$ cat config.mk
export PLATFORM = asap7
export DESIGN_NAME = ula_result_stage
export DESIGN_NICKNAME = d
export VERILOG_FILES = /design/src/rtl/ula_pkg.sv /design/src/rtl/ula_skid_buf.sv /design/src/rtl/ula_result_stage.sv
export SDC_FILE = /design/constraint.sdc
export NUM_CORES = 1
export LEC_CHECK = 0
export BUFFER_PORTS_ARGS = -buffer_cell BUFx2_ASAP7_75t_R
export CAP_MARGIN = 20
export CORE_MARGIN = 1
export CORE_UTILIZATION = 30
export CORNER = BC
export CTS_CLUSTER_DIAMETER = 8
export DETAILED_ROUTE_END_ITERATION = 12
export REMOVE_ABC_BUFFERS = 1
export SYNTH_ARGS = -nofsm -noshare
export SYNTH_HDL_FRONTEND = slang
export SYNTH_SLANG_ARGS = --single-unit
$ cat constraint.sdc
# times in ps, capacitances in fF
create_clock -name Clock -period 540 [get_ports Clock]
set_input_delay 54 -clock Clock [delete_from_list [all_inputs] [get_ports Clock]]
set_output_delay 54 -clock Clock [all_outputs]
set_load 2 [all_outputs]
$ cat src/rtl/ula_pkg.sv
`default_nettype none
// ============================================================================
// Module      : ula_pkg
// Description : Shared definitions for the ULA result stage. Holds the
//               opcode encodings, the condition-flag bit positions, the
//               default datapath widths and the packed result-entry type
//               carried through the result buffer.
// Revision    : 1.0 - initial release
// ============================================================================
package ula_pkg;

    // Default datapath widths; must track the ULA data width.
    localparam int ULA_DATA_W = 32;
    localparam int ULA_TAG_W  = 5;
    localparam int OP_W       = 4;
    localparam int FLAGS_W    = 3;

    // ULASelect encodings.
    localparam logic [OP_W-1:0] OP_NOP = 4'b0000;
    localparam logic [OP_W-1:0] OP_ADD = 4'b0001;
    localparam logic [OP_W-1:0] OP_SUB = 4'b0010;
    localparam logic [OP_W-1:0] OP_AND = 4'b0011;
    localparam logic [OP_W-1:0] OP_OR  = 4'b0100;
    localparam logic [OP_W-1:0] OP_NOT = 4'b0101;
    localparam logic [OP_W-1:0] OP_XOR = 4'b0110;
    localparam logic [OP_W-1:0] OP_SHR = 4'b0111;
    localparam logic [OP_W-1:0] OP_SHL = 4'b1000;

    // Bit positions inside the {V,N,Z} flag vector.
    localparam int FLAG_Z = 0;
    localparam int FLAG_N = 1;
    localparam int FLAG_V = 2;

    // One buffered result at the default widths.
    typedef struct packed {
        logic [ULA_DATA_W-1:0] result;
        logic [FLAGS_W-1:0]    flags;
        logic [OP_W-1:0]       op;
        logic [ULA_TAG_W-1:0]  tag;
    } ula_entry_t;

    // Overflow is only meaningful for arithmetic opcodes; every other code,
    // including NOP and undefined codes above SHL, reports V=0.
    function automatic logic ovf_qualifies(input logic [OP_W-1:0] op);
        return (op == OP_ADD) || (op == OP_SUB);
    endfunction

endpackage : ula_pkg
`default_nettype wire

$ cat src/rtl/ula_skid_buf.sv
`default_nettype none
// ============================================================================
// Module      : ula_skid_buf
// Description : Generic 2-entry in-order valid/ready buffer. Both o_ready
//               and o_valid come straight from flops, so neither side sees
//               a combinational path through the other's handshake.
//   clk       in   clock, all state on rising edge
//   rst       in   synchronous active-high reset, discards both entries
//   i_data    in   WIDTH  entry to push
//   i_valid   in   push request
//   o_ready   out  buffer can accept (registered)
//   o_data    out  WIDTH  head entry
//   o_valid   out  head valid (registered)
//   i_ready   in   consumer takes the head
// Revision    : 1.0 - initial release
// ============================================================================
module ula_skid_buf #(
    parameter int WIDTH = 44
) (
    input  logic             clk,
    input  logic             rst,
    input  logic [WIDTH-1:0] i_data,
    input  logic             i_valid,
    output logic             o_ready,
    output logic [WIDTH-1:0] o_data,
    output logic             o_valid,
    input  logic             i_ready
);

    localparam logic [1:0] c_EMPTY = 2'd0;
    localparam logic [1:0] c_ONE   = 2'd1;
    localparam logic [1:0] c_FULL  = 2'd2;

    logic [1:0]       r_state;
    logic [WIDTH-1:0] r_head;
    logic [WIDTH-1:0] r_tail;
    logic             r_out_valid;
    logic             r_in_ready;

    logic             w_push;
    logic             w_pop;

    assign w_push = i_valid & r_in_ready;
    assign w_pop  = r_out_valid & i_ready;

    // The head register always drives the outputs; the tail only holds the
    // second entry while FULL. Head is left untouched on a pop to EMPTY so
    // outputs never toggle without a new entry.
    always_ff @(posedge clk) begin
        if (rst) begin
            r_state     <= c_EMPTY;
            r_head      <= '0;
            r_tail      <= '0;
            r_out_valid <= 1'b0;
            r_in_ready  <= 1'b1;
        end else begin
            case (r_state)
                c_EMPTY: begin
                    if (w_push) begin
                        r_head      <= i_data;
                        r_state     <= c_ONE;
                        r_out_valid <= 1'b1;
                        r_in_ready  <= 1'b1;
                    end
                end
                c_ONE: begin
                    if (w_push && !w_pop) begin
                        r_tail     <= i_data;
                        r_state    <= c_FULL;
                        r_in_ready <= 1'b0;
                    end else if (w_pop && !w_push) begin
                        r_state     <= c_EMPTY;
                        r_out_valid <= 1'b0;
                    end else if (w_push && w_pop) begin
                        // Head leaves, new entry takes its place.
                        r_head <= i_data;
                    end
                end
                c_FULL: begin
                    if (w_pop) begin
                        r_head     <= r_tail;
                        r_state    <= c_ONE;
                        r_in_ready <= 1'b1;
                    end
                end
                default: begin
                    r_state     <= c_EMPTY;
                    r_out_valid <= 1'b0;
                    r_in_ready  <= 1'b1;
                end
            endcase
        end
    end

    assign o_ready = r_in_ready;
    assign o_valid = r_out_valid;
    assign o_data  = r_head;

endmodule : ula_skid_buf
`default_nettype wire

$ cat src/rtl/ula_result_stage.sv
`default_nettype none
// ============================================================================
// Module      : ula_result_stage
// Description : Registered output stage behind the combinational ULA.
//               Derives {V,N,Z} from each accepted result and queues
//               result/flags/opcode/tag in a 2-entry buffer presented to
//               writeback through a valid/ready handshake.
//   Clock       in   clock
//   Reset       in   synchronous active-high reset
//   ResultIn    in   DATA_W  ULA DataOut
//   OverflowIn  in   ULA overflow
//   OpIn        in   4       ULASelect of ResultIn
//   TagIn       in   TAG_W   destination tag
//   InValid     in   upstream entry valid
//   InReady     out  stage can accept (registered)
//   ResultOut   out  DATA_W  head result
//   FlagsOut    out  3       head {V,N,Z}
//   OpOut       out  4       head opcode
//   TagOut      out  TAG_W   head tag
//   OutValid    out  head valid
//   OutReady    in   consumer accepts head
//   StickyOvf   out  sticky overflow     (ULA_STICKY_OVF_EN only)
//   ClearSticky in   clear sticky flag   (ULA_STICKY_OVF_EN only)
// Build option: define ULA_STICKY_OVF_EN to add the sticky overflow flag.
// Revision    : 1.0 - initial release
// ============================================================================
module ula_result_stage
    import ula_pkg::*;
#(
    parameter int DATA_W = ULA_DATA_W,
    parameter int TAG_W  = ULA_TAG_W
) (
    input  logic               Clock,
    input  logic               Reset,
    input  logic [DATA_W-1:0]  ResultIn,
    input  logic               OverflowIn,
    input  logic [OP_W-1:0]    OpIn,
    input  logic [TAG_W-1:0]   TagIn,
    input  logic               InValid,
    output logic               InReady,
    output logic [DATA_W-1:0]  ResultOut,
    output logic [FLAGS_W-1:0] FlagsOut,
    output logic [OP_W-1:0]    OpOut,
    output logic [TAG_W-1:0]   TagOut,
    output logic               OutValid,
    input  logic               OutReady
`ifdef ULA_STICKY_OVF_EN
    ,
    output logic               StickyOvf,
    input  logic               ClearSticky
`endif
);

    // Same layout as ula_entry_t, sized by this instance's parameters.
    typedef struct packed {
        logic [DATA_W-1:0]  result;
        logic [FLAGS_W-1:0] flags;
        logic [OP_W-1:0]    op;
        logic [TAG_W-1:0]   tag;
    } entry_t;

    localparam int c_ENTRY_W = $bits(entry_t);

    entry_t w_in_entry;
    entry_t w_out_entry;
    logic   w_in_ready;
    logic   w_out_valid;

    // Flags are fixed at push time and travel with the entry.
    always_comb begin
        w_in_entry                = '0;
        w_in_entry.result         = ResultIn;
        w_in_entry.op             = OpIn;
        w_in_entry.tag            = TagIn;
        w_in_entry.flags[FLAG_Z]  = (ResultIn == '0);
        w_in_entry.flags[FLAG_N]  = ResultIn[DATA_W-1];
        w_in_entry.flags[FLAG_V]  = OverflowIn & ovf_qualifies(OpIn);
    end

    ula_skid_buf #(
        .WIDTH (c_ENTRY_W)
    ) u_skid_buf (
        .clk     (Clock),
        .rst     (Reset),
        .i_data  (w_in_entry),
        .i_valid (InValid),
        .o_ready (w_in_ready),
        .o_data  (w_out_entry),
        .o_valid (w_out_valid),
        .i_ready (OutReady)
    );

    assign InReady   = w_in_ready;
    assign OutValid  = w_out_valid;
    assign ResultOut = w_out_entry.result;
    assign FlagsOut  = w_out_entry.flags;
    assign OpOut     = w_out_entry.op;
    assign TagOut    = w_out_entry.tag;

`ifdef ULA_STICKY_OVF_EN
    logic r_sticky_ovf;
    logic w_pop_ovf;

    assign w_pop_ovf = w_out_valid & OutReady & w_out_entry.flags[FLAG_V];

    // Setting takes priority over clearing in the same cycle.
    always_ff @(posedge Clock) begin
        if (Reset) begin
            r_sticky_ovf <= 1'b0;
        end else if (w_pop_ovf) begin
            r_sticky_ovf <= 1'b1;
        end else if (ClearSticky) begin
            r_sticky_ovf <= 1'b0;
        end
    end

    assign StickyOvf = r_sticky_ovf;
`endif

endmodule : ula_result_stage
`default_nettype wire

==> results by group, run 1 <==
Hold path
  – Cells on Worst Hold Path: 2
  – Hold path startpoint: Reset
  – Hold Path Sink: u_skid_buf.o_data[9]
  – Hold Path Class: in -> reg

Yosys
  – Synth area leader: DFFHQNx1
  – Synthesis-stage register bit count: 90
  – Largest family of logic cells by synthesized area: compound AO/OA/AOI/OAI gates
  – Count leader, synth: DFFHQNx1
  – XOR/XNOR Fraction of Synth Area: 0.260%
  – Synth warn: 1
  – Mapped Cells: 474
  – Post-synthesis adder-cell area fraction: 0%
  – Post-synth top cells: DFFHQNx1, NAND2x1, OA211x2
  – Area contributors post-synth: DFFHQNx1, OA211x2, NAND2x1
  – Area share of the largest cell type after synthesis: 42.6%
  – Synth Area per Inst: 0.130 um2
  – Post-synthesis sequential area ratio: 42.6%
  – Mapped Area: 61.6 um2
  – Async SR Flop Fraction: 0%
  – Simple-gate share of the synthesized area: 22.5%
  – Top_reg_cell synth: DFFHQNx1
  – Complex-gate fraction of the synthesized area: 25.5%
  – Yosys cell types: 25

STA
  – Final-report setup violation count: 0
  – Fin crit share: 57.1%
  – Setup TNS: 0 ps
  – RSZ-0062 raised after global routing: false
  – Worst Max-Slew Pin Slew: 250 ps
  – Slew headroom: 21.9%
  – Post-route setup slack: 232 ps
  – Final hold vios: 0
  – Skew final: 3.60 ps
  – Fmax achieved: 3240 MHz
  – Slew Viols, Final: 0
  – Crit path time final: 308 ps

CTS
  – H-tree depth: 3
  – Max Buffers Root-to-Sink: 2
  – Clk pin slew, worst setup/hold paths: 21 ps
  – CTS tree: built
  – Resized Gates After CTS: 0
  – Root Driver: BUFx4
  – TritonCTS buffer count: 9
  – CTS sink cnt: 90
  – Hold-fix buffers, CTS: 0
  – Clock Latency Late Sink: 49 ps
  – Setup Buffers After CTS: 0

Critical path
  – Reg2reg end: u_skid_buf.o_data[28]
  – Critical path class: reg -> reg
  – CP Data Arrival Time: 349 ps
  – Crit start category: flop
  – Critical Path Sink Type: flop
  – Reg2reg path depth: 6
  – R2R Path Start: u_skid_buf.r_state[1]
  – Largest fanout on the critical path: 55
  – Data required, critical path: 581 ps
  – Reg-to-reg slack, setup: 232 ps

Floorplanning
  – Die height: 16.3 um
  – I/O pin count: 92
  – Die area: 267 um2
  – Die width: 16.3 um
  – Rows: 52
  – Starting Density: 30.8%
  – Core area: 200 um2

Global route
  – Gr ovfl total: 0
  – Largest net degree at the start of global routing: 90
  – Vias in the first global route: 4059
  – First-pass GRT wire length: 1930 um
  – GRT Overall Usage: 5.57%

Placement
  – GP Congestion: 0.511
  – Pre-CTS setup slack: 230 ps
  – I/O Buffers: 91
  – Post-DP HPWL: 793 um

Route
  – Pre-Repair DR Iteration Count: 4
  – Drt total wl: 1200 um
  – Post-route ant nets: 0
  – DRC Markers: 0
  – Vias/cell: 6.66
  – Avg WL per Cell: 1.84 um
  – Starting DRC count in detailed routing: 180
  – Via Count: 4335

Pwr
  – Sequential share of power: 48.2%
  – Switch Pwr: 0.211 mW
  – Switch share: 31.2%
  – Maximum VDD drop: 0.00164 V
  – Total power: 0.678 mW
  – Comb power frac: 28.8%
  – Pint: 0.466 mW
  – Clock Power Share: 23.0%
  – PwrDens: 9680 nW/um2
  – P_leak: 43.8 nW

Status
  – Status: complete, no violations

Layout
  – Layout cell share with drive strength beyond 1: 45.9%
  – Layout overhead on the synthesized area: 13.7%
  – Nets: 588
  – Ant. Diodes: 0
  – # fillers: 957

Job
  – Max cap viols: 0
per-layer routing:
metal  vias to the layer above  GRT usage, %  wire (um)
M2                        2315          13.0        519
M4                          57          2.37        107
M3                         228          9.65        513
M5                           0          2.51         57
M7                           -             0          0
M6                           0             0          0
M1                        1735             -          -
how the worst max path moves through the flow:
stage                          start                     to  slack (ps)  cells past startpoint
5_1_grt        u_skid_buf.r_state[1]  u_skid_buf.o_data[30]         225                      6
4_1_cts        u_skid_buf.r_state[1]  u_skid_buf.o_data[20]         241                      6
2_1_floorplan  u_skid_buf.r_state[1]   u_skid_buf.o_data[0]         204                      5
3_5_place_dp                OutReady  u_skid_buf.o_data[20]         230                      7
6_report       u_skid_buf.r_state[1]  u_skid_buf.o_data[28]         232                      6
3_3_place_gp                OutReady  u_skid_buf.o_data[19]         234                      7
sequential cells by signal, indices dropped and copies added, names as in the netlist:
name and flops:
u_skid_buf.o_valid 1, u_skid_buf.r_state 2, u_skid_buf.o_ready 1, u_skid_buf.r_tail 43, u_skid_buf.o_data 43
through the flow:
stage               std cells  utilization, %  instance area [um2]  hold WS [ps]
floorplan                 437               -                 58.2          41.1
global placement          635            34.1                 68.3          42.9
detailed placement        635            34.1                 68.3          44.1
CTS                       651            35.0                 70.0          11.4
global route              651            35.0                 70.0          10.7
finish                    651            35.0                 70.0          13.8
area by class of cell:
class	instances	area, um2	share of cell area [%]
clock inverter	5	0.437	0.625
clock buffer	11	1.27	1.81
inverter	50	2.26	3.23
tap	104	3.03	4.33
timing repair buffer	94	6.95	9.94
multi-input combinational	297	29.8	42.6
sequential	90	26.2	37.5
critical path, cell delays in order (launching register included):
cell and delay, ps:
DFFHQNx1 61, INVx4 11, OR3x2 29, OAI21x1 76, BUFx6f 40, OA211x2 31
OA21x2 16
layout by cell type (no fill, tap or decap), types with 2 or more instances in the layout:
master and n:
OR4x1 10, INVx2 2, INVx3 3, BUFx3 2, OAI21x1 5, NOR2x1 43, BUFx4 9, DFFHQNx1 90
OA21x2 46, AO21x1 2, INVx1 47, OR5x1 2, OA211x2 84, AND2x2 5, BUFx2 91, AND3x1 3
OR3x1 2, NAND2x1 88
power by group through the flow:
| stage | combinational [mW] | sequential, mW | clock [mW] |
|---|---|---|---|
| after floorplan | 0.165 | 0.334 | 0 |
| after global placement | 0.194 | 0.337 | 0 |
| after detailed placement | 0.195 | 0.337 | 0 |
| after CTS | 0.196 | 0.327 | 0.159 |
| after global routing | 0.206 | 0.328 | 0.166 |
| final | 0.196 | 0.326 | 0.156 |
cells by family (layout without fill, tap and decap cells):
group	count (synthesis)	count (layout)
buffers and inverters	87	160
AOI/OAI and AO/OA	140	140
and+or+nand+nor	156	156
DFF	90	90
xor gates and xnor gates	1	1
(Power assumes the default switching activity.)
==> run 2, diff against run 1 <==
==> constraint.sdc (replaced) <==
# times in ps, capacitances in fF
create_clock -name Clock -period 312 [get_ports Clock]
set_input_delay 31.2 -clock Clock [delete_from_list [all_inputs] [get_ports Clock]]
set_output_delay 31.2 -clock Clock [all_outputs]
set_load 2 [all_outputs]
==> results by group, run 2 (synthesis gave the netlist of run 1 again) <==
Pwr
  – Total power: 1.18 mW
  – Clock Power Share: 23.7%
  – Switch Pwr: 0.354 mW
  – Sequential share of power: 48.0%
  – PwrDens: 16600 nW/um2
  – Switch share: 30.0%
  – Comb power frac: 28.3%
  – Pint: 0.824 mW
  – Maximum VDD drop: 0.00318 V
  – P_leak: 44.9 nW

CTS
  – TritonCTS buffer count: 9
  – Setup Buffers After CTS: 0
  – CTS sink cnt: 90
  – Clock Latency Late Sink: 48 ps
  – Clk pin slew, worst setup/hold paths: 19 ps
  – Max Buffers Root-to-Sink: 2
  – H-tree depth: 3
  – Root Driver: BUFx4
  – CTS tree: built

Critical path
  – CP Data Arrival Time: 274 ps
  – Data required, critical path: 359 ps
  – Largest fanout on the critical path: 56
  – Critical Path Max Stage Delay: 51 ps
  – Most common cell on crit path: OA21x2
  – Critical Path Sink Type: flop
  – CP Cell Sequence: INVx1, OA21x2, OAI21x1, BUFx6f, OA211x2, OA21x2
  – Slowest CP cell: DFFHQNx1
  – Critical path class: reg -> reg
  – Crit start category: flop

Status
  – Status: complete, no violations

Floorplanning
  – Rows: 52
  – Die area: 267 um2
  – Die width: 16.3 um
  – Core area: 200 um2
  – Die height: 16.3 um
  – Starting Density: 30.8%
  – I/O pin count: 92

Layout
  – Nets: 599
  – Layout overhead on the synthesized area: 15.4%
  – Most frequent cells in the layout: BUFx2, DFFHQNx1, NAND2x1, OA211x2, INVx1
  – Layout cell share with drive strength beyond 1: 46.8%
  – Ant. Diodes: 0
  – Most common cell after layout, fill and taps aside: BUFx2

Global route
  – Vias in the first global route: 4005
  – First-pass GRT wire length: 1940 um
  – Largest net degree at the start of global routing: 57
  – GRT Overall Usage: 5.59%
  – Gr ovfl total: 0

Placement
  – GP Congestion: 0.519
  – I/O Buffers: 91
  – Post-DP HPWL: 843 um

Route
  – Starting DRC count in detailed routing: 115
  – Pre-Repair DR Iteration Count: 3
  – Via Count: 4316
  – Post-route ant nets: 0
  – Avg WL per Cell: 1.86 um
  – DRC Markers: 0
  – Vias/cell: 6.54
  – Drt total wl: 1230 um

STA
  – Fin crit share: 72.8%
  – Slew headroom: 61.7%
  – Fmax achieved: 4400 MHz
  – RSZ-0062 raised after global routing: false
  – Final hold vios: 0
  – Hold WS: 3.22 ps
  – Skew final: 3.71 ps
  – Slew Viols, Final: 0
  – Crit path time final: 227 ps
  – Final-report setup violation count: 0
  – Worst Max-Slew Pin Slew: 122 ps

Job
  – Max cap viols: 0

Hold path
  – Hold Path Class: in -> reg
[run 2: cell count changes in the layout (fill, tap and decap cells not counted), moves of 2 or more]
cell    delta
BUFx2      +7
BUFx6f     +3
BUFx3      +2
INVx3      -2
[run 2: critical path: cells and delay by family (launching register included)]
kind	cells	cell delay, ps
compound gates	4	107
buf+inv	2	42
flops	1	51
[run 2: repair_timing]
item                                   CTS  global route
endpoints found under the hold margin    1             5
hold buffers                             1             5
gates resized for setup                  0             0
[run 2: power groups by stage]
stage,Combinational [mW],Clock (mW),Sequential [mW]
CTS,0.335,0.284,0.566
finish,0.333,0.279,0.566
detailed placement,0.333,0,0.583
floorplan,0.286,0,0.579
global route,0.352,0.294,0.569
global placement,0.331,0,0.583
[run 2: through the flow]
stage | instances | utilization [%] | cell area [um2] | TNS (ps) | setup WS, ps
floorplan | 437 | - | 58.2 | -1932 | -24.2
finish | 660 | 35.5 | 71.1 | 0 | 84.8
global route | 660 | 35.5 | 71.1 | 0 | 79.9
detailed placement | 640 | 34.4 | 68.9 | 0 | 90.7
global placement | 640 | 34.4 | 68.9 | 0 | 93.6
CTS | 655 | 35.3 | 70.7 | 0 | 93.4
[run 2: layout make-up]
cell class,count,area (um2)
flip-flops and latches,90,26.2
well taps,104,3.03
multi-input cells,297,29.8
clock inverters,1,0.0729
inverters,50,2.26
clock buffers,13,1.66
repair buffers,105,8.00
fillers,1003,129
[run 2: routing by layer]
| layer | GRT usage (%) | routed length, um | up-vias |
|---|---|---|---|
| M2 | 13.2 | 540 | 2302 |
| M4 | 2.49 | 99 | 61 |
| M7 | 0 | 0 | - |
| M3 | 9.76 | 533 | 198 |
| M5 | 2.08 | 53 | 0 |
| M1 | - | - | 1755 |
| M6 | 0 | 0 | 0 |
[run 2: final timing paths]
path / to / slack (ps) / from / cells after the start
min: u_skid_buf.r_tail[1] / 3 / TagIn[1] / 2
max reg2reg: u_skid_buf.o_data[31] / 85 / u_skid_buf.r_state[0] / 6
max: u_skid_buf.o_data[31] / 85 / u_skid_buf.r_state[0] / 6
min reg2reg: u_skid_buf.r_tail[9] / 43 / u_skid_buf.r_tail[9] / 2
